### src/rtl/imem_arbiter_if.sv
// Request/response bundle between the instruction-memory arbiter and its two requesters
// (IF-stage fetch and program loader/debug).
//   master : requester side, drives request fields, receives ready and responses
//   slave  : arbiter side, receives requests, drives ready and responses
// Fetch:  f_req_valid/f_req_addr -> f_req_ready; f_rsp_valid/f_rsp_data/f_rsp_err
// Loader: l_req_valid/l_req_we/l_req_addr/l_req_wdata/l_lock -> l_req_ready;
//         l_rsp_valid/l_rsp_data/l_rsp_err
interface imem_arbiter_if;
  logic        f_req_valid;
  logic [31:0] f_req_addr;
  logic        f_req_ready;
  logic        f_rsp_valid;
  logic [31:0] f_rsp_data;
  logic        f_rsp_err;

  logic        l_req_valid;
  logic        l_req_we;
  logic [31:0] l_req_addr;
  logic [31:0] l_req_wdata;
  logic        l_lock;
  logic        l_req_ready;
  logic        l_rsp_valid;
  logic [31:0] l_rsp_data;
  logic        l_rsp_err;

  modport master (
    output f_req_valid, f_req_addr,
    input  f_req_ready, f_rsp_valid, f_rsp_data, f_rsp_err,
    output l_req_valid, l_req_we, l_req_addr, l_req_wdata, l_lock,
    input  l_req_ready, l_rsp_valid, l_rsp_data, l_rsp_err
  );

  modport slave (
    input  f_req_valid, f_req_addr,
    output f_req_ready, f_rsp_valid, f_rsp_data, f_rsp_err,
    input  l_req_valid, l_req_we, l_req_addr, l_req_wdata, l_lock,
    output l_req_ready, l_rsp_valid, l_rsp_data, l_rsp_err
  );
endinterface

### src/rtl/imem_arbiter.sv
// Single-port instruction-memory arbiter/sequencer. Shares one synchronous-read, word-addressed
// memory between the IF-stage fetch port and the loader/debug port, issuing at most one access
// per cycle and returning each response to its owner one cycle after the grant.
// Loader wins contention, but after LOADER_BURST_MAX consecutive loader grants with fetch
// waiting, fetch gets one slot. l_lock moves the arbiter to LOCKED, where only the loader is
// served.
// Ports:
//   clk, rst        clock, asynchronous active-high reset
//   bus (slave)     fetch and loader request/response handshakes
//   locked          arbiter is in LOCKED
//   mem_en/mem_we   memory access / write enable
//   mem_addr        word address (byte address bits [WORD_AW+1:2], upper bits wrap)
//   mem_wdata       write data
//   mem_rdata       read data, valid the cycle after a read
// Optional: define IMEM_ARB_ALIGN_CHECK_EN to reject misaligned requests with an error
// response instead of issuing them.
module imem_arbiter #(
  parameter int unsigned WORD_AW          = 11,
  parameter int unsigned LOADER_BURST_MAX = 4
) (
  input  logic               clk,
  input  logic               rst,
  imem_arbiter_if.slave      bus,
  output logic               locked,
  output logic               mem_en,
  output logic               mem_we,
  output logic [WORD_AW-1:0] mem_addr,
  output logic [31:0]        mem_wdata,
  input  logic [31:0]        mem_rdata
);

  localparam int unsigned CntW = $clog2(LOADER_BURST_MAX + 1);
  localparam logic [CntW-1:0] BurstMax = CntW'(LOADER_BURST_MAX);

  typedef enum logic [0:0] {StRun, StLocked} state_e;
  typedef enum logic [1:0] {OwnNone, OwnF, OwnL} owner_e;

  state_e          state_q, state_d;
  logic [CntW-1:0] burst_cnt_q, burst_cnt_d;
  owner_e          rsp_owner_q, rsp_owner_d;
  // Response data forced to 0 (loader write, or rejected misaligned access).
  logic            rsp_zero_q, rsp_zero_d;

  logic        f_grant, l_grant, any_grant, grant_mis, issue;
  logic [31:0] grant_addr;

  // State register
  always_ff @(posedge clk or posedge rst) begin
    if (rst) begin
      state_q <= StRun;
    end else begin
      state_q <= state_d;
    end
  end

  // Next-state logic
  always_comb begin
    state_d = state_q;
    unique case (state_q)
      StRun:    if (bus.l_lock)  state_d = StLocked;
      StLocked: if (!bus.l_lock) state_d = StRun;
      default:  state_d = StRun;
    endcase
  end

  // Output logic: at most one ready; nothing is accepted while reset is asserted.
  always_comb begin
    locked          = (state_q == StLocked);
    bus.f_req_ready = 1'b0;
    bus.l_req_ready = 1'b0;
    if (!rst) begin
      unique case (state_q)
        StRun: begin
          if (bus.f_req_valid && (!bus.l_req_valid || burst_cnt_q == BurstMax)) begin
            bus.f_req_ready = 1'b1;
          end else begin
            bus.l_req_ready = bus.l_req_valid;
          end
        end
        StLocked: bus.l_req_ready = bus.l_req_valid;
        default: ;
      endcase
    end
  end

  assign f_grant    = bus.f_req_valid & bus.f_req_ready;
  assign l_grant    = bus.l_req_valid & bus.l_req_ready;
  assign any_grant  = f_grant | l_grant;
  assign grant_addr = f_grant ? bus.f_req_addr : (l_grant ? bus.l_req_addr : 32'h0);

  // Upper address bits wrap; the low two only matter with the alignment check.
  logic unused_addr_bits;
  assign unused_addr_bits = ^{grant_addr[31:WORD_AW+2], grant_addr[1:0]};

  // Memory drive
  always_comb begin
    issue     = any_grant & ~grant_mis;
    mem_en    = issue;
    mem_we    = issue & l_grant & bus.l_req_we;
    mem_addr  = issue ? grant_addr[WORD_AW+1:2] : '0;
    mem_wdata = (issue && l_grant && bus.l_req_we) ? bus.l_req_wdata : 32'h0;
  end

  // Burst counter: counts loader grants taken while fetch waits; never runs in LOCKED.
  always_comb begin
    burst_cnt_d = burst_cnt_q;
    if (state_q == StLocked || state_d == StLocked || !bus.f_req_valid || f_grant) begin
      burst_cnt_d = '0;
    end else if (l_grant && burst_cnt_q != BurstMax) begin
      burst_cnt_d = burst_cnt_q + CntW'(1);
    end
  end

  // Response owner capture
  always_comb begin
    rsp_owner_d = f_grant ? OwnF : (l_grant ? OwnL : OwnNone);
    rsp_zero_d  = grant_mis | (l_grant & bus.l_req_we);
  end

  always_ff @(posedge clk or posedge rst) begin
    if (rst) begin
      burst_cnt_q <= '0;
      rsp_owner_q <= OwnNone;
      rsp_zero_q  <= 1'b0;
    end else begin
      burst_cnt_q <= burst_cnt_d;
      rsp_owner_q <= rsp_owner_d;
      rsp_zero_q  <= rsp_zero_d;
    end
  end

  // Response routing: read data passes straight through from the memory.
  always_comb begin
    bus.f_rsp_valid = (rsp_owner_q == OwnF);
    bus.l_rsp_valid = (rsp_owner_q == OwnL);
    bus.f_rsp_data  = (bus.f_rsp_valid && !rsp_zero_q) ? mem_rdata : 32'h0;
    bus.l_rsp_data  = (bus.l_rsp_valid && !rsp_zero_q) ? mem_rdata : 32'h0;
  end

`ifdef IMEM_ARB_ALIGN_CHECK_EN
  logic rsp_err_q;

  // Misaligned requests are accepted but not issued; they answer with an error.
  assign grant_mis = any_grant & (grant_addr[1:0] != 2'b00);

  always_ff @(posedge clk or posedge rst) begin
    if (rst) begin
      rsp_err_q <= 1'b0;
    end else begin
      rsp_err_q <= grant_mis;
    end
  end

  assign bus.f_rsp_err = bus.f_rsp_valid & rsp_err_q;
  assign bus.l_rsp_err = bus.l_rsp_valid & rsp_err_q;
`else
  assign grant_mis     = 1'b0;
  assign bus.f_rsp_err = 1'b0;
  assign bus.l_rsp_err = 1'b0;
`endif

endmodule

### src/flat_wrapper.sv
// flat-port wrapper written by rule: the top's interface ports become plain ports
module imem_arbiter_flat 
#(
  parameter int unsigned WORD_AW          = 11,
  parameter int unsigned LOADER_BURST_MAX = 4
)
  (clk, rst, locked, mem_en, mem_we, mem_addr, mem_wdata, mem_rdata, bus_f_req_valid, bus_f_req_addr, bus_f_req_ready, bus_f_rsp_valid, bus_f_rsp_data, bus_f_rsp_err, bus_l_req_valid, bus_l_req_we, bus_l_req_addr, bus_l_req_wdata, bus_l_lock, bus_l_req_ready, bus_l_rsp_valid, bus_l_rsp_data, bus_l_rsp_err);
  imem_arbiter_if bus_i ();
  input  logic clk;
  input  logic rst;
  output logic locked;
  output logic mem_en;
  output logic mem_we;
  output logic [WORD_AW-1:0] mem_addr;
  output logic [31:0] mem_wdata;
  input  logic [31:0] mem_rdata;
  input wire logic [$bits(bus_i.f_req_valid)-1:0] bus_f_req_valid;
  input wire logic [$bits(bus_i.f_req_addr)-1:0] bus_f_req_addr;
  output wire logic [$bits(bus_i.f_req_ready)-1:0] bus_f_req_ready;
  output wire logic [$bits(bus_i.f_rsp_valid)-1:0] bus_f_rsp_valid;
  output wire logic [$bits(bus_i.f_rsp_data)-1:0] bus_f_rsp_data;
  output wire logic [$bits(bus_i.f_rsp_err)-1:0] bus_f_rsp_err;
  input wire logic [$bits(bus_i.l_req_valid)-1:0] bus_l_req_valid;
  input wire logic [$bits(bus_i.l_req_we)-1:0] bus_l_req_we;
  input wire logic [$bits(bus_i.l_req_addr)-1:0] bus_l_req_addr;
  input wire logic [$bits(bus_i.l_req_wdata)-1:0] bus_l_req_wdata;
  input wire logic [$bits(bus_i.l_lock)-1:0] bus_l_lock;
  output wire logic [$bits(bus_i.l_req_ready)-1:0] bus_l_req_ready;
  output wire logic [$bits(bus_i.l_rsp_valid)-1:0] bus_l_rsp_valid;
  output wire logic [$bits(bus_i.l_rsp_data)-1:0] bus_l_rsp_data;
  output wire logic [$bits(bus_i.l_rsp_err)-1:0] bus_l_rsp_err;
  assign bus_i.f_req_valid = bus_f_req_valid;
  assign bus_i.f_req_addr = bus_f_req_addr;
  assign bus_f_req_ready = bus_i.f_req_ready;
  assign bus_f_rsp_valid = bus_i.f_rsp_valid;
  assign bus_f_rsp_data = bus_i.f_rsp_data;
  assign bus_f_rsp_err = bus_i.f_rsp_err;
  assign bus_i.l_req_valid = bus_l_req_valid;
  assign bus_i.l_req_we = bus_l_req_we;
  assign bus_i.l_req_addr = bus_l_req_addr;
  assign bus_i.l_req_wdata = bus_l_req_wdata;
  assign bus_i.l_lock = bus_l_lock;
  assign bus_l_req_ready = bus_i.l_req_ready;
  assign bus_l_rsp_valid = bus_i.l_rsp_valid;
  assign bus_l_rsp_data = bus_i.l_rsp_data;
  assign bus_l_rsp_err = bus_i.l_rsp_err;
  imem_arbiter #(.WORD_AW(WORD_AW), .LOADER_BURST_MAX(LOADER_BURST_MAX)) u_core (.clk(clk), .rst(rst), .bus(bus_i), .locked(locked), .mem_en(mem_en), .mem_we(mem_we), .mem_addr(mem_addr), .mem_wdata(mem_wdata), .mem_rdata(mem_rdata));
endmodule
### config.mk
export PLATFORM = asap7
export DESIGN_NAME = imem_arbiter_flat
export DESIGN_NICKNAME = d
export VERILOG_FILES = /design/src/rtl/imem_arbiter_if.sv /design/src/rtl/imem_arbiter.sv /design/src/flat_wrapper.sv
export SDC_FILE = /design/constraint.sdc
export NUM_CORES = 1
export LEC_CHECK = 0
export BUFFER_PORTS_ARGS = -buffer_cell BUFx2_ASAP7_75t_R
export CORE_MARGIN = 1.5
export CORE_UTILIZATION = 33
export CORNER = TC
export CTS_CLUSTER_SIZE = 12
export DETAILED_ROUTE_END_ITERATION = 8
export GPL_TIMING_DRIVEN = 0
export HOLD_SLACK_MARGIN = 15.0
export PLACE_DENSITY = 0.91
export RECOVER_POWER = 100
export SLEW_MARGIN = 20
export SYNTH_ARGS = -nofsm -noshare
export SYNTH_HDL_FRONTEND = slang
export SYNTH_SLANG_ARGS = --single-unit
### constraint.sdc
# times in ps, capacitances in fF
create_clock -name clk -period 407 [get_ports clk]
set_clock_uncertainty 20 [all_clocks]
set_input_delay 40.7 -clock clk [delete_from_list [all_inputs] [get_ports clk]]
set_output_delay 40.7 -clock clk [all_outputs]
set_load 5 [all_outputs]
======== Word level (Yosys, flattened, before mapping) ========
Cells that the tools add are included.
word-level totals
  output and inout port bits .............. 116
  register bits after elaboration ......... 7
cells by class
  eq/ne operators ......................... 4
  add/sub/neg operators ................... 1
  bitwise gates (word level) .............. 7
  multiplexer cells ....................... 17
  reduce and logical (&&, ||, !) cells .... 14
operator list
  kind                                                 number
  2-to-1 mux 32 bit                                    3
  2-to-1 mux 13 bit                                    2
  2-to-1 mux 11 bit                                    1
  logical AND 1 bit                                    6
  2-to-1 mux 1 bit                                     6
  2-to-1 mux 3 bit                                     2
  bitwise AND 1 bit                                    5
  logical OR 1 bit                                     4
  2-to-1 mux 2 bit                                     2
  adder 3 x 1 -> 3 bit, second input constant          1
  equality test 3 bit, second input constant           1
  zero test 1 bit                                      3
  inequality test 3 bit, second input constant         1
  equality test 2 x 1 -> 1 bit, second input constant  1
  equality test 2 bit, second input constant           1
  one-hot mux 1 bit (2 select lines)                   1
  nonzero test 2 bit                                   1
  NOT 1 bit                                            1
  OR 1 bit                                             1

======== Depth between registers and ports, before layout ========
Gate-level depths: netlist of run 1.
  depth after elaboration ................. 11
  gate-level depth with buffers ........... 6
  depth with buffers taken out ............ 4

======== Worst setup path after synthesis of run 1 ========
OpenSTA, ideal clock, no wires.
  kind .................................... reg-to-output
  from .................................... register u_core.burst_cnt_q[1]
  to ...................................... output mem_wdata[22]
  data required time ...................... 346.3 ps
  path slack .............................. 130.5 ps
  arrival ................................. 215.8 ps
  cell stages (with the launch flop) ...... 6
  path buffers ............................ 1
  cells stage by stage .................... DFFASRHQNx1 -> NAND2x2 -> OA21x2 -> OA211x2 -> BUFx6f -> AND2x4
between the ends
  word-level cells in the longest chain between the ends .. 11
  elaborated cells between the ends (all ways) .. 15
  those cells by class .................... eq/ne: 1; mux: 7; bitwise: 3; reduce/logical: 4
RTL lines
  item                                                                           RTL line                                RTL
  start, declared                                                                imem_arbiter.sv:39                      logic [CntW-1:0] burst_cnt_q, burst_cnt_d;
  start signal, assigned                                                         imem_arbiter.sv:126                     burst_cnt_q <= burst_cnt_d;
  equality test 3 bit *                                                          imem_arbiter.sv:74                      if (bus.f_req_valid && (!bus.l_req_valid || burst_cnt_q == BurstMax)) begin
  logical OR 1 bit *                                                             imem_arbiter.sv:74
  logical AND 1 bit *                                                            imem_arbiter.sv:74
  2-to-1 mux 1 bit                                                               imem_arbiter.sv:74
  one-hot mux 1 bit (2 select lines) / 2-to-1 mux 1 bit (equally long branches)  imem_arbiter.sv:72                      unique case (state_q)
  2-to-1 mux 1 bit                                                               imem_arbiter.sv:71                      if (!rst) begin
  bitwise AND 1 bit (on tied branches)                                           imem_arbiter.sv:87, imem_arbiter.sv:86
  OR 1 bit                                                                       imem_arbiter.sv:88                      assign any_grant = f_grant | l_grant;
  logical AND 1 bit * (2 in series)                                              imem_arbiter.sv:101                     mem_wdata = (issue && l_grant && bus.l_req_we) ? bus.l_req_wdata : 32'h0;
  2-to-1 mux 32 bit *                                                            imem_arbiter.sv:101
  end, declared                                                                  flat_wrapper.sv:15                      output logic [31:0] mem_wdata;
Every way passes the cells marked *; elsewhere a longest branch is shown, timed or not.

======== Worst setup path after layout of run 1 ========
  from .................................... register u_core.burst_cnt_q[1]
  to ...................................... output mem_wdata[24]
The elaborated chain is that of the path after synthesis.

==> results of run 1 <==
==> per-stage QoR <==
stage | worst slack, ps | cells
global route | 32.4 | 462
detailed placement | 98.9 | 456
floorplan | 131 | 197
CTS | 55.4 | 462
finish | 40.3 | 462
global placement | 102 | 456
==> cell usage in the layout, fill, tap and decap left out, types with 3 or more instances in the layout <==
master,n
BUFx2_ASAP7_75t_R,228
AND2x2_ASAP7_75t_R,92
AND3x1_ASAP7_75t_R,17
AND4x1_ASAP7_75t_R,12
AO21x1_ASAP7_75t_R,12
AND2x4_ASAP7_75t_R,9
DFFASRHQNx1_ASAP7_75t_R,7
TIEHIx1_ASAP7_75t_R,7
INVx1_ASAP7_75t_R,6
NOR2x1_ASAP7_75t_R,3
OA21x2_ASAP7_75t_R,3
==> routing by layer <==
layer,up-vias,routed length [um],GRT usage
M7,-,0,0
M6,0,0,0
M5,0,84,0.0411
M4,86,198,0.0817
M3,286,380,0.177
M2,1232,324,0.191
M1,1035,-,-
==> final cells by class <==
class	count	area [um^2]
inverter	6	0.262
clock buffer	4	0.292
tap	54	1.57
multi-input combinational	157	14.7
sequential	7	2.65
fill	351	19.2
timing repair buffer	207	15.1
tie	9	0.394
buffer	18	1.39
==> power groups by stage <==
| stage | clock network (uW) | registers (uW) | logic (uW) |
|---|---|---|---|
| after floorplan | 0 | 14.0 | 41.6 |
| after global placement | 0 | 14.0 | 71.7 |
| after detailed placement | 0 | 14.0 | 72.3 |
| after CTS | 17.6 | 13.7 | 72.7 |
| after global routing | 18.4 | 13.8 | 74.4 |
| final | 17.5 | 13.7 | 71.6 |
==> worst paths after layout <==
| check | slack, ps | endpoint | start | cells after the start |
|---|---|---|---|---|
| max | 40 | mem_wdata[24] | u_core.burst_cnt_q[1] | 6 |
| min | 16 | u_core.burst_cnt_q[1] | rst | 3 |
| max reg2reg | 145 | u_core.rsp_owner_q[1] | u_core.burst_cnt_q[1] | 5 |
| min reg2reg | 65 | u_core.burst_cnt_q[1] | u_core.burst_cnt_q[0] | 3 |
| max in group asynchronous | 282 | u_core.rsp_owner_q[0] | rst | 3 |
| min in group asynchronous | 51 | u_core.locked | rst | 3 |
==> flip-flops by register name (all words and copies together), names as in the netlist <==
name / cells
u_core.burst_cnt_q: 3
u_core.locked: 1
u_core.rsp_owner_q: 2
u_core.rsp_zero_q: 1
==> tightest hold or removal path: stages <==
cell	delay, ps
BUFx2_ASAP7_75t_R	20
OAI21x1_ASAP7_75t_R	11
AND4x1_ASAP7_75t_R	16
==> cells by family after synthesis <==
| group | after synthesis | share of synthesized area |
|---|---|---|
| buffers and inverters | 24 | 0.0996 |
| and+or+nand+nor | 138 | 0.664 |
| DFF | 7 | 0.137 |
| other | 2 | 0.00453 |
| AOI/OAI and AO/OA | 19 | 0.0943 |
==> what timing repair did <==
item	in CTS	in global routing
setup buffers	0	0
endpoints found under the hold margin	1	0
hold buffers	2	0
==> summary.md, run 1 <==
Share of the core filled with cells in the final layout: 0.654. The sequential fraction of design power came out at 0.133. IR analysis of the VDD net gives a maximum drop of 0.641 mV. The finished cells cover 36.3 um^2.

The gate count after technology mapping is 190, and the sequential share of the synthesized area is 0.137. The worst slew slack as a fraction of its limit is 0.785. Setup violations remaining at the end of the flow were counted as 0. The total overflow left after global routing is 0. The fraction of synthesized cell area taken by the top area cell type came out at 0.417. The DRC violation count after routing is 0.

Along the worst path, the maximum fanout reaches 11. The run gives 1 as the number of synthesis warnings. The clock edge transition at the registers on the reported setup and hold paths was 16 ps. The count of instances resized after the clock tree is built came out at 0. Endpoint class of the critical path: an output pin. The logs give 0 for the number of hold violations in the final report and 21 for the number of distinct library cells after synthesis. The count of max-cap constraint violations came out at 0. Setup repair after global routing left no endpoint under its margin.

The tightest min-delay check is of the input pin to flop type. No sink is reached through more buffers than the 2 on the longest clock path. The number of cell rows came out at 27.

The die covers 113 um^2. Counting the buffers created by CTS gives 3. The slew of the pin with the lowest slew margin was 68.8 ps; the synthesis-to-finish area growth was 87.9%.

The most used flip-flop cell after synthesis is DFFASRHQNx1_ASAP7_75t_R. The tools report the level count of the clock H-tree as 1. The share of the clock period used by the worst path after layout was 0.901. Cell area power density: 2830 nW/um^2. 250 I/O pins were placed. The worst setup path is of the flop to output pin kind.

The master of the slowest instance on the critical path is DFFASRHQNx1_ASAP7_75t_R. Data on the critical path is required at its endpoint by 346 ps. The ratio of cells with drive above 1 in the final layout was 0.821; the placed wire-length estimate was 901 um. The buffer type at the clock tree root was BUFx2_ASAP7_75t_R. Hold is met by 16.1 ps.

The total wire length after detailed routing was 987 um. AND2x2_ASAP7_75t_R is the most common cell in the netlist. Yosys attributes the largest share of cell area to AND2x2_ASAP7_75t_R 42%, DFFASRHQNx1_ASAP7_75t_R 14%, AND3x1_ASAP7_75t_R 7.7%.

After the last flow step, the layout net total stands at 543. The total vias in the final route is 2639, and the via count normalized by instance count is 5.71. The y dimension of the die was 10.7 um. The detail-routed net length per standard cell was 2.14 um; the number of global-route vias before repair was 2563.

The share of power burned in the clock network is 0.170, and the sum of buffers and inverters on the critical path is 2. In this run the standard cell core region covers 55.5 um^2. The post-synthesis sequential element count was 7.

Summed over all failing endpoints, the final setup total negative slack is 0 ps. The logs give 38 for the number of violations reported at the end of detailed-routing iteration 0 and 2730 MHz for the highest attainable clock frequency. Source-to-sink clock delay at the later pin of the worst-skew pair: 38 ps. Summing internal, switching and leakage power gives 103 uW. CTS saw 7 sinks. In this run the tool buffered the top-level ports with 205 buffer cells. After synthesis, the most frequently instantiated cells are 92 x AND2x2_ASAP7_75t_R, 17 x AND3x1_ASAP7_75t_R, 13 x BUFx2_ASAP7_75t_R. TritonCTS built the clock tree. The worst path needs 367 ps of the cycle, external delays included. In this design, the stage delay of the slowest critical-path cell is 81 ps. The critical path data arrival time is 306 ps, and the post-route antenna net violation count is 0. Counting stages on the worst path, the most repeated cell is BUFx2_ASAP7_75t_R. Summing all placed instances gives a cell area of 36.1 um^2. The flow ran to the end, and the final reports show no timing, DRC or antenna violations. The critical path's top delay family was flip-flops. The cell area that synthesis handed to floorplanning was 19.3 um^2.

The first TritonRoute pass finished after 2 iterations. The starting density of the core is 0.348. The critical path startpoint category was a flop.

Entering global routing, the biggest net connects 17 pins. The final count of pins violating max slew is 0, and the standby leakage power is 0.0419 uW. The fraction of registers with async set or reset after synthesis was 1.00; the switching share of power was 0.458.

The signal on the critical path passes through NAND2x2 > OA21x2 > OA211x2 > BUFx2 > AND2x4 > BUFx2. In this run the horizontal extent of the chip is 10.7 um. The internal power consumption was 55.7 uW; the part of the total power dissipated in combinational logic was 0.697. The synthesized design spends more area on one cell type than any other, namely AND2x2_ASAP7_75t_R. The total track usage is 0.0996, and the global placer's final weighted congestion is 0.568. The mean instance size in the synthesized netlist works out to 0.102 um^2. The number of antenna diodes in the final layout is 0.

The first global-routing pass estimated 1410 um of wire. For this design the total switching power over the nets is 47.1 uW.
(Power assumes the default switching activity.)
==> inputs of run 2 (changes only) <==
Settings changed: CORE_ASPECT_RATIO set to 2, CORE_UTILIZATION 33 to 31, PLACE_DENSITY 0.91 to 0.87.
Clock period 407 ps to 340 ps, I/O delays scaled along.
==> run 2 against run 1 <==
Against the previous run:
- first-iteration DRC count down 11%
- die area up 7.1%
- flip-flop and latch count unchanged
- critical path type unchanged
- total power up 40%
- worst setup slack worse by 34 ps
- clock power up 120%
- hold slack better by 3.8 ps
- sequential power up 20%
- final cell count up 7.1%
- via count down 1.5%
- utilization down 1.5 points
- critical path depth up 1
==> summary.md, run 2 (synthesis gave the netlist of run 1 again) <==
The flow ran to the end, and the final reports show no timing, DRC or antenna violations. The sum of buffers and inverters on the critical path was 3 (was 2); the overall die width was 8.58 um (was 10.7 um). The via count normalized by instance count was 5.25 (was 5.71); the count of input and output buffers was 205 (unchanged).

The logs give 0 (unchanged) for the final count of pins violating max slew and 38.9 ps (was 98.9 ps) for the post-placement setup slack. For the first-pass iteration count of the detailed router, the log shows 3 (was 2). The starting density of the core was 0.322 (was 0.348). The run gives 550 (was 543) as the number of nets in the finished design. The logs give 495 (was 462) for the number of standard cells in the layout, taps in and fillers out and 345 (was 351) for the final-layout fill cell count. The run gives 482 (was 456) as the number of instances in the placed design. The slew of the pin with the lowest slew margin was 66.5 ps (was 68.8 ps); the post-route antenna net violation count was 0 (unchanged). The share of the clock period used by the worst path after layout was 0.982; the worst slew slack as a fraction of its limit was 0.792 (was 0.785). Sum of overflow across all layers after global routing: 0 (unchanged). The run gives 354 um (was 380 um) as the total length of routed M3 wires. The top-level I/O count came out at 250 (unchanged). The most common library cell in the layout ignoring fill and taps was BUFx2_ASAP7_75t_R (unchanged). The total vias in the final route came out at 2600 (was 2639). Largest registers: u_core.burst_cnt_q (3), u_core.rsp_owner_q (2) (unchanged). TritonCTS built the clock tree. The tools report the number of hold violations in the final report as 0 (unchanged). The buffer type at the clock tree root is BUFx4_ASAP7_75t_R (was BUFx2_ASAP7_75t_R). The share of the core filled with cells in the final layout is 0.639 (was 0.654), and the clock edge transition at the registers on the reported setup and hold paths is 14 ps (was 16 ps).

The number of endpoints failing setup at the final stage was 0 (unchanged); the standby leakage power was 0.0446 uW (was 0.0419 uW). The footprint of the multi-input gates was 14.7 um^2 (about the same). The longest individual stage delay on the worst path is 58 ps (was 81 ps). The logs give 2 (unchanged) for the largest buffer count on any clock path and 34 (was 38) for the number of violations reported at the end of detailed-routing iteration 0.

Cell-by-cell trace of the critical path: BUFx6f > NAND2x2 > OA21x2 > OA211x2 > BUFx3 > AND2x4 > BUFx2 (was NAND2x2 > OA21x2 > OA211x2 > BUFx2 > AND2x4 > BUFx2). For the total wire length after detailed routing, the log shows 928 um (was 987 um). The path type of the worst min-delay path is input pin to flop (unchanged). The detail-routed net length per standard cell was 1.87 um (was 2.14 um); the synthesis-to-finish area growth was 98.6% (was 87.9%). The tools report the global placer's final weighted congestion as 0.561 (was 0.568). The endpoint class of the critical path was an output pin (unchanged).

The number of sinks driven by the clock tree is 7 (unchanged). The run gives 840 um (was 901 um) as the placed wire-length estimate. Commonest non-fill, non-tap cells in the layout: 218 x BUFx2_ASAP7_75t_R, 92 x AND2x2_ASAP7_75t_R, 17 x AND3x1_ASAP7_75t_R, 12 x AND4x1_ASAP7_75t_R, 12 x AO21x1_ASAP7_75t_R (was 228 x BUFx2_ASAP7_75t_R, 92 x AND2x2_ASAP7_75t_R, 17 x AND3x1_ASAP7_75t_R, 12 x AND4x1_ASAP7_75t_R, 12 x AO21x1_ASAP7_75t_R). The y dimension of the die was 14.2 um (was 10.7 um). For the wire length on M4, the log shows 169 um (was 198 um). The number of buffers created by CTS is 3 (unchanged), and the DRC violation count after routing is 0 (unchanged). The cell area power density is 3740 nW/um^2 (was 2830 nW/um^2). The source-to-sink clock delay at the later pin of the worst-skew pair was 47 ps (was 38 ps); the critical path data arrival time was 280 ps (was 306 ps). Setup repair after global routing could not meet its margin everywhere. The run gives 17 (unchanged) as the maximum number of pins on one net before global-route repair. Critical path's top delay family: buffers and inverters (was flip-flops). The most flop-heavy register was u_core.burst_cnt_q (unchanged).

The master of the slowest instance on the critical path was DFFASRHQNx1_ASAP7_75t_R (unchanged). The total track usage was 0.0867 (was 0.0996). The clock period minus final worst setup slack is 334 ps, and the reg2reg setup slack is 108 ps (was 145 ps).

The ratio of cells with drive above 1 in the final layout came out at 0.829 (was 0.821). The logs give 1370 um (was 1410 um) for the wire length of the first global-routing pass and 0 (unchanged) for the antenna diode count. The required time of the critical path is 286 ps (was 346 ps). The logs give 312 um (was 324 um) for the routed length on M2 and 122 um^2 (was 113 um^2) for the full die area. The tools report the count of max-cap constraint violations as 0 (unchanged). The largest fanout of any net on the critical path was 5 (was 11). The number of flip-flops in the largest register is 3 (unchanged), and the core area is 60.1 um^2 (was 55.5 um^2).

The level count of the clock H-tree was 1 (unchanged). The critical path startpoint category is a flop (unchanged). The critical setup path kind is flop to output pin (unchanged). The logs give 40 (was 27) for the number of cell rows and 6.09 ps (was 40.3 ps) for the final critical-path setup slack. Number of global-route vias before repair: 2602 (was 2563). The footprint of the flip-flops and latches was 2.65 um^2 (unchanged); the worst voltage drop across the vdd grid was 1.77 mV (was 0.641 mV). Derived from the worst setup path, the maximum achievable clock frequency is 2990 MHz.
run 2: metal layers:
metal | part of all wire | vias to the layer above | global-route usage
M7 | 0 | - | 0
M4 | 0.18 | 71 | 0.0690
M5 | 0.099 | 0 | 0.0503
M2 | 0.34 | 1200 | 0.160
M3 | 0.38 | 280 | 0.151
M6 | 0 | 0 | 0
M1 | - | 1049 | -
run 2: cell type report:
type / instances / share of cell area
sequential: 7 / 0.0691
tie: 9 / 0.0103
tap: 80 / 0.0608
inverter: 6 / 0.00798
buffer: 18 / 0.0456
clock buffer: 4 / 0.0133
timing repair buffer: 214 / 0.410
multi-input combinational: 157 / 0.383
run 2: final timing paths:
path | cells past startpoint | end | startpoint
max in group asynchronous | 4 | u_core.burst_cnt_q[2] | rst
max reg2reg | 6 | u_core.rsp_owner_q[1] | u_core.burst_cnt_q[0]
min in group asynchronous | 4 | u_core.locked | rst
max | 7 | mem_wdata[28] | u_core.burst_cnt_q[0]
min reg2reg | 2 | u_core.burst_cnt_q[2] | u_core.burst_cnt_q[2]
min | 4 | u_core.burst_cnt_q[1] | rst
run 2: power by group:
part / leakage, uW / switching [uW] / internal (uW) / total, uW
clock network: 0.000665 / 10.7 / 28.0 / 38.7
logic: 0.0429 / 47.2 / 41.1 / 88.3
registers: 0.00106 / 0.533 / 15.9 / 16.4
total: 0.0446 / 58.4 / 85.0 / 143
run 2: through the flow:
step	power, uW	cell area (um^2)	setup TNS, ps	hold WS [ps]
final	143	38.4	0	20.0
after global routing	149	38.4	-1.86	18.9
after CTS	143	38.0	0	19.0
after detailed placement	103	36.9	0	22.4
after global placement	102	36.9	0	21.5
after floorplan	66.4	19.6	0	3.62
run 2: worst reg2reg max path: stages (launching register included):
cell and delay [ps]:
DFFASRHQNx1_ASAP7_75t_R 60, BUFx6f_ASAP7_75t_R 24, NAND2x2_ASAP7_75t_R 12, OAI21x1_ASAP7_75t_R 23, NAND2x2_ASAP7_75t_R 28, BUFx6f_ASAP7_75t_R 26, AND2x2_ASAP7_75t_R 24
run 2: repair_timing:
action                                  CTS  global route
hold buffers                              4             0
gates cloned                              1             0
endpoints found under the setup margin   38            38
pin swaps                                 0             1
hold endpoints to repair                  9             0
gates resized for setup                   2             6
setup buffers                             2             2
==> inputs of run 3 (changes only) <==
Settings changed: BUFFER_PORTS_ARGS -buffer_cell BUFx2_ASAP7_75t_R to not set, CORE_UTILIZATION 31 to 50, DONT_BUFFER_PORTS set to 1, PLACE_DENSITY 0.87 to 0.71.
==> run 3 against run 2 <==
Against the previous run:
- non-clock buffer count is 206 lower
- maximum frequency is 0.49% higher
- worst setup slack better by 1.6 ps
- total power is 36% lower
- largest cell class is now multi-input combinational cells
- sequential share of layout area is 5.0 points higher
- combinational power is 38% lower
- clock power is 46% lower
- design area is 42% lower
- via count is 30% lower
- first-iteration DRC count stayed put
- critical path type unchanged
- wire length is 15% lower
- sequential power hardly changed
- highest routed layer unchanged
==> summary.md, run 3 (synthesis gave the netlist of run 1 again) <==
The run finished with clean final reports. The count of instances resized after the clock tree is built came out at 0 (was 2). The level count of the clock H-tree is 1 (unchanged).

The tools report the critical path startpoint category as a flop (unchanged). The worst voltage drop across the vdd grid was 1.03 mV (was 1.77 mV). The tools report the tightest hold margin as 20.5 ps (was 20.0 ps).

The top layer used by detailed routing was M5 (unchanged). The slew of the pin with the lowest slew margin works out to 70.3 ps (was 66.5 ps). Commonest non-fill, non-tap cells in the layout: 92 x AND2x2_ASAP7_75t_R, 26 x BUFx2_ASAP7_75t_R, 17 x AND3x1_ASAP7_75t_R, 12 x AND4x1_ASAP7_75t_R, 12 x AO21x1_ASAP7_75t_R (was 218 x BUFx2_ASAP7_75t_R, 92 x AND2x2_ASAP7_75t_R, 17 x AND3x1_ASAP7_75t_R, 12 x AND4x1_ASAP7_75t_R, 12 x AO21x1_ASAP7_75t_R). The run gives 0.601 (was 0.561) as the global placer's final weighted congestion. For the critical path data arrival time, the log shows 278 ps (was 280 ps). The logs give 0 (unchanged) for the number of endpoints failing setup at the final stage and 1050 um (was 1370 um) for the wire length of the first global-routing pass.

The tools report the required time of the critical path as 286 ps (about the same). The number of cell rows was 32 (was 40); the number of cells traversed by the worst register-to-register path was 5 (was 6). The ratio of cells with drive above 1 in the final layout came out at 0.651 (was 0.829). The tools report the endpoint class of the critical path as an output pin (unchanged). The start point of the critical path is u_core.burst_cnt_q[1] (was u_core.burst_cnt_q[0]).

The antenna diode count was 0 (unchanged). The detail-routed net length per standard cell is 2.89 um (was 1.87 um), and the final count of pins violating max slew is 0 (unchanged). The count of input and output buffers is 0 (was 205). The most flop-heavy register was u_core.burst_cnt_q (unchanged). The tools report the end point of the critical path as mem_addr[2] (was mem_wdata[28]).

The clock period minus final worst setup slack is 332 ps (was 334 ps), and the total vias in the final route is 1813 (was 2600). Placed wire-length estimate: 720 um (was 840 um). The number of global-route vias before repair was 1739 (was 2602); the longest individual stage delay on the worst path was 81 ps (was 58 ps). Via count normalized by instance count: 6.64 (was 5.25). The overall die width is 7.40 um (was 8.58 um). Largest registers: u_core.burst_cnt_q (3), u_core.rsp_owner_q (2) (unchanged). The most common library cell in the layout ignoring fill and taps is AND2x2_ASAP7_75t_R (was BUFx2_ASAP7_75t_R). The final-layout fill cell count came out at 230 (was 345). TritonCTS built the clock tree.

Critical path's top delay family: flip-flops (was buffers and inverters). The number of flip-flops in the largest register was 3 (unchanged). The routed length on M2 was 188 um (was 312 um); the core area was 37.8 um^2 (was 60.1 um^2). The cell area power density is 4130 nW/um^2 (was 3740 nW/um^2), and the number of nets in the finished design is 344 (was 550). The footprint of the flip-flops and latches was 2.65 um^2 (unchanged); the worst slew slack as a fraction of its limit was 0.780 (was 0.792). The master of the slowest instance on the critical path was DFFASRHQNx1_ASAP7_75t_R (unchanged). For the highest attainable clock frequency, the log shows 3010 MHz (was 2990 MHz). The maximum number of pins on one net before global-route repair was 17 (unchanged); the largest fanout of any net on the critical path was 10 (was 5).

The total setup buffers inserted after CTS was 0 (was 2). The total length of routed M3 wires came out at 301 um (was 354 um). The buffer type at the clock tree root is BUFx2_ASAP7_75t_R (was BUFx4_ASAP7_75t_R).

The count of max-cap constraint violations was 0 (unchanged); the final critical-path setup slack was 7.72 ps (was 6.09 ps). The setup total negative slack is 0 ps (unchanged). The critical setup path kind is flop to output pin (unchanged).

The source-to-sink clock delay at the later pin of the worst-skew pair came out at 37 ps (was 47 ps). Number of instances in the placed design: 261 (was 482). The footprint of the multi-input gates is 14.7 um^2 (about the same), and the total track usage is 0.0985 (was 0.0867). The run gives 0.511 (was 0.322) as the starting density of the core. Setup repair after global routing left no endpoint under its margin. The run gives 87.2 um^2 (was 122 um^2) as the full die area. The logs give 61 ps (was 108 ps) for the reg2reg setup slack and 273 (was 495) for the number of standard cells in the layout, taps in and fillers out. The tools report the post-placement setup slack as 53.6 ps (was 38.9 ps). The synthesis-to-finish area growth is 15.5% (was 98.6%), and the y dimension of the die is 11.8 um (was 14.2 um).

The logs give 789 um (was 928 um) for the total wire length after detailed routing and 7 (unchanged) for the number of sinks driven by the clock tree. Startpoint of the lowest-slack register-to-register path: u_core.burst_cnt_q[1] (was u_core.burst_cnt_q[0]). The logs give 250 (unchanged) for the top-level I/O count and 0 (unchanged) for the post-route antenna net violation count. The number of gates on the worst path with buffers counted was 5 (was 7).

The hold buffer count at cts was 8 (was 4). The tools report the reg-to-reg endpoint as u_core.rsp_owner_q[1] (unchanged). The standby leakage power came out at 0.0236 uW (was 0.0446 uW). The run gives 3 (unchanged) as the number of buffers created by CTS.

The DRC violation count after routing was 0 (unchanged). The area after detailed placement came out at 21.5 um^2 (was 36.9 um^2). The path type of the worst min-delay path was input pin to flop (unchanged).

The logs give 34 (unchanged) for the number of violations reported at the end of detailed-routing iteration 0 and 22.3 um^2 (was 38.4 um^2) for the summed area of non-filler cells in the final layout. Sum of buffers and inverters on the critical path: 1 (was 3). Wire length on M4: 216 um (was 169 um). The clock edge transition at the registers on the reported setup and hold paths came out at 16 ps (was 14 ps).

The first-pass iteration count of the detailed router was 4 (was 3); the share of the clock period used by the worst path after layout was 0.977 (was 0.982). The tools report the number of hold violations in the final report as 0 (unchanged). Cell-by-cell trace of the critical path: NAND2x2 > OAI21x1 > NAND2x1 > BUFx2 > AO21x1 (was BUFx6f > NAND2x2 > OA21x2 > OA211x2 > BUFx3 > AND2x4 > BUFx2). The sum of overflow across all layers after global routing was 0 (unchanged); the largest buffer count on any clock path was 2 (unchanged).
## run 3: metrics by stage
| stage | utilization | total power (uW) |
|---|---|---|
| 3_5_place_dp | 0.569 | 70.2 |
| 5_1_grt | 0.590 | 95.3 |
| 6_report | 0.590 | 92.0 |
| 2_1_floorplan | - | 66.4 |
| 3_3_place_gp | 0.569 | 69.7 |
| 4_1_cts | 0.592 | 92.6 |
## run 3: worst min-delay path, cell delays in order
cell and delay, ps:
BUFx2_ASAP7_75t_R 21, AND3x1_ASAP7_75t_R 18, AO21x1_ASAP7_75t_R 17
## run 3: final cells by class
type / count / area share
buffer: 18 / 0.0719
clock buffer: 4 / 0.0131
inverter: 6 / 0.0118
multi-input combinational: 157 / 0.657
sequential: 7 / 0.119
tap: 64 / 0.0837
tie: 9 / 0.0176
timing repair buffer: 8 / 0.0261
## run 3: worst min path at each step
stage	start	endpoint	slack, ps	cells after the start
after global placement	bus_l_lock	u_core.locked	4	0
after floorplan	bus_l_lock	u_core.locked	4	0
after detailed placement	bus_l_lock	u_core.locked	4	0
final	rst	u_core.burst_cnt_q[0]	20	3
after CTS	rst	u_core.burst_cnt_q[0]	23	3
after global routing	rst	u_core.burst_cnt_q[0]	20	3
## run 3: per-layer routing
| metal | track usage | vias up |
|---|---|---|
| M7 | 0 | - |
| M6 | 0 | 0 |
| M5 | 0.0476 | 0 |
| M4 | 0.103 | 81 |
| M3 | 0.180 | 274 |
| M2 | 0.162 | 821 |
| M1 | - | 637 |
## run 3: where the power goes
group | total (uW) | internal, uW | switching (uW)
Combinational | 54.7 | 17.0 | 37.7
Clock | 20.9 | 11.8 | 9.05
Sequential | 16.4 | 15.9 | 0.544
Total | 92.0 | 44.8 | 47.3
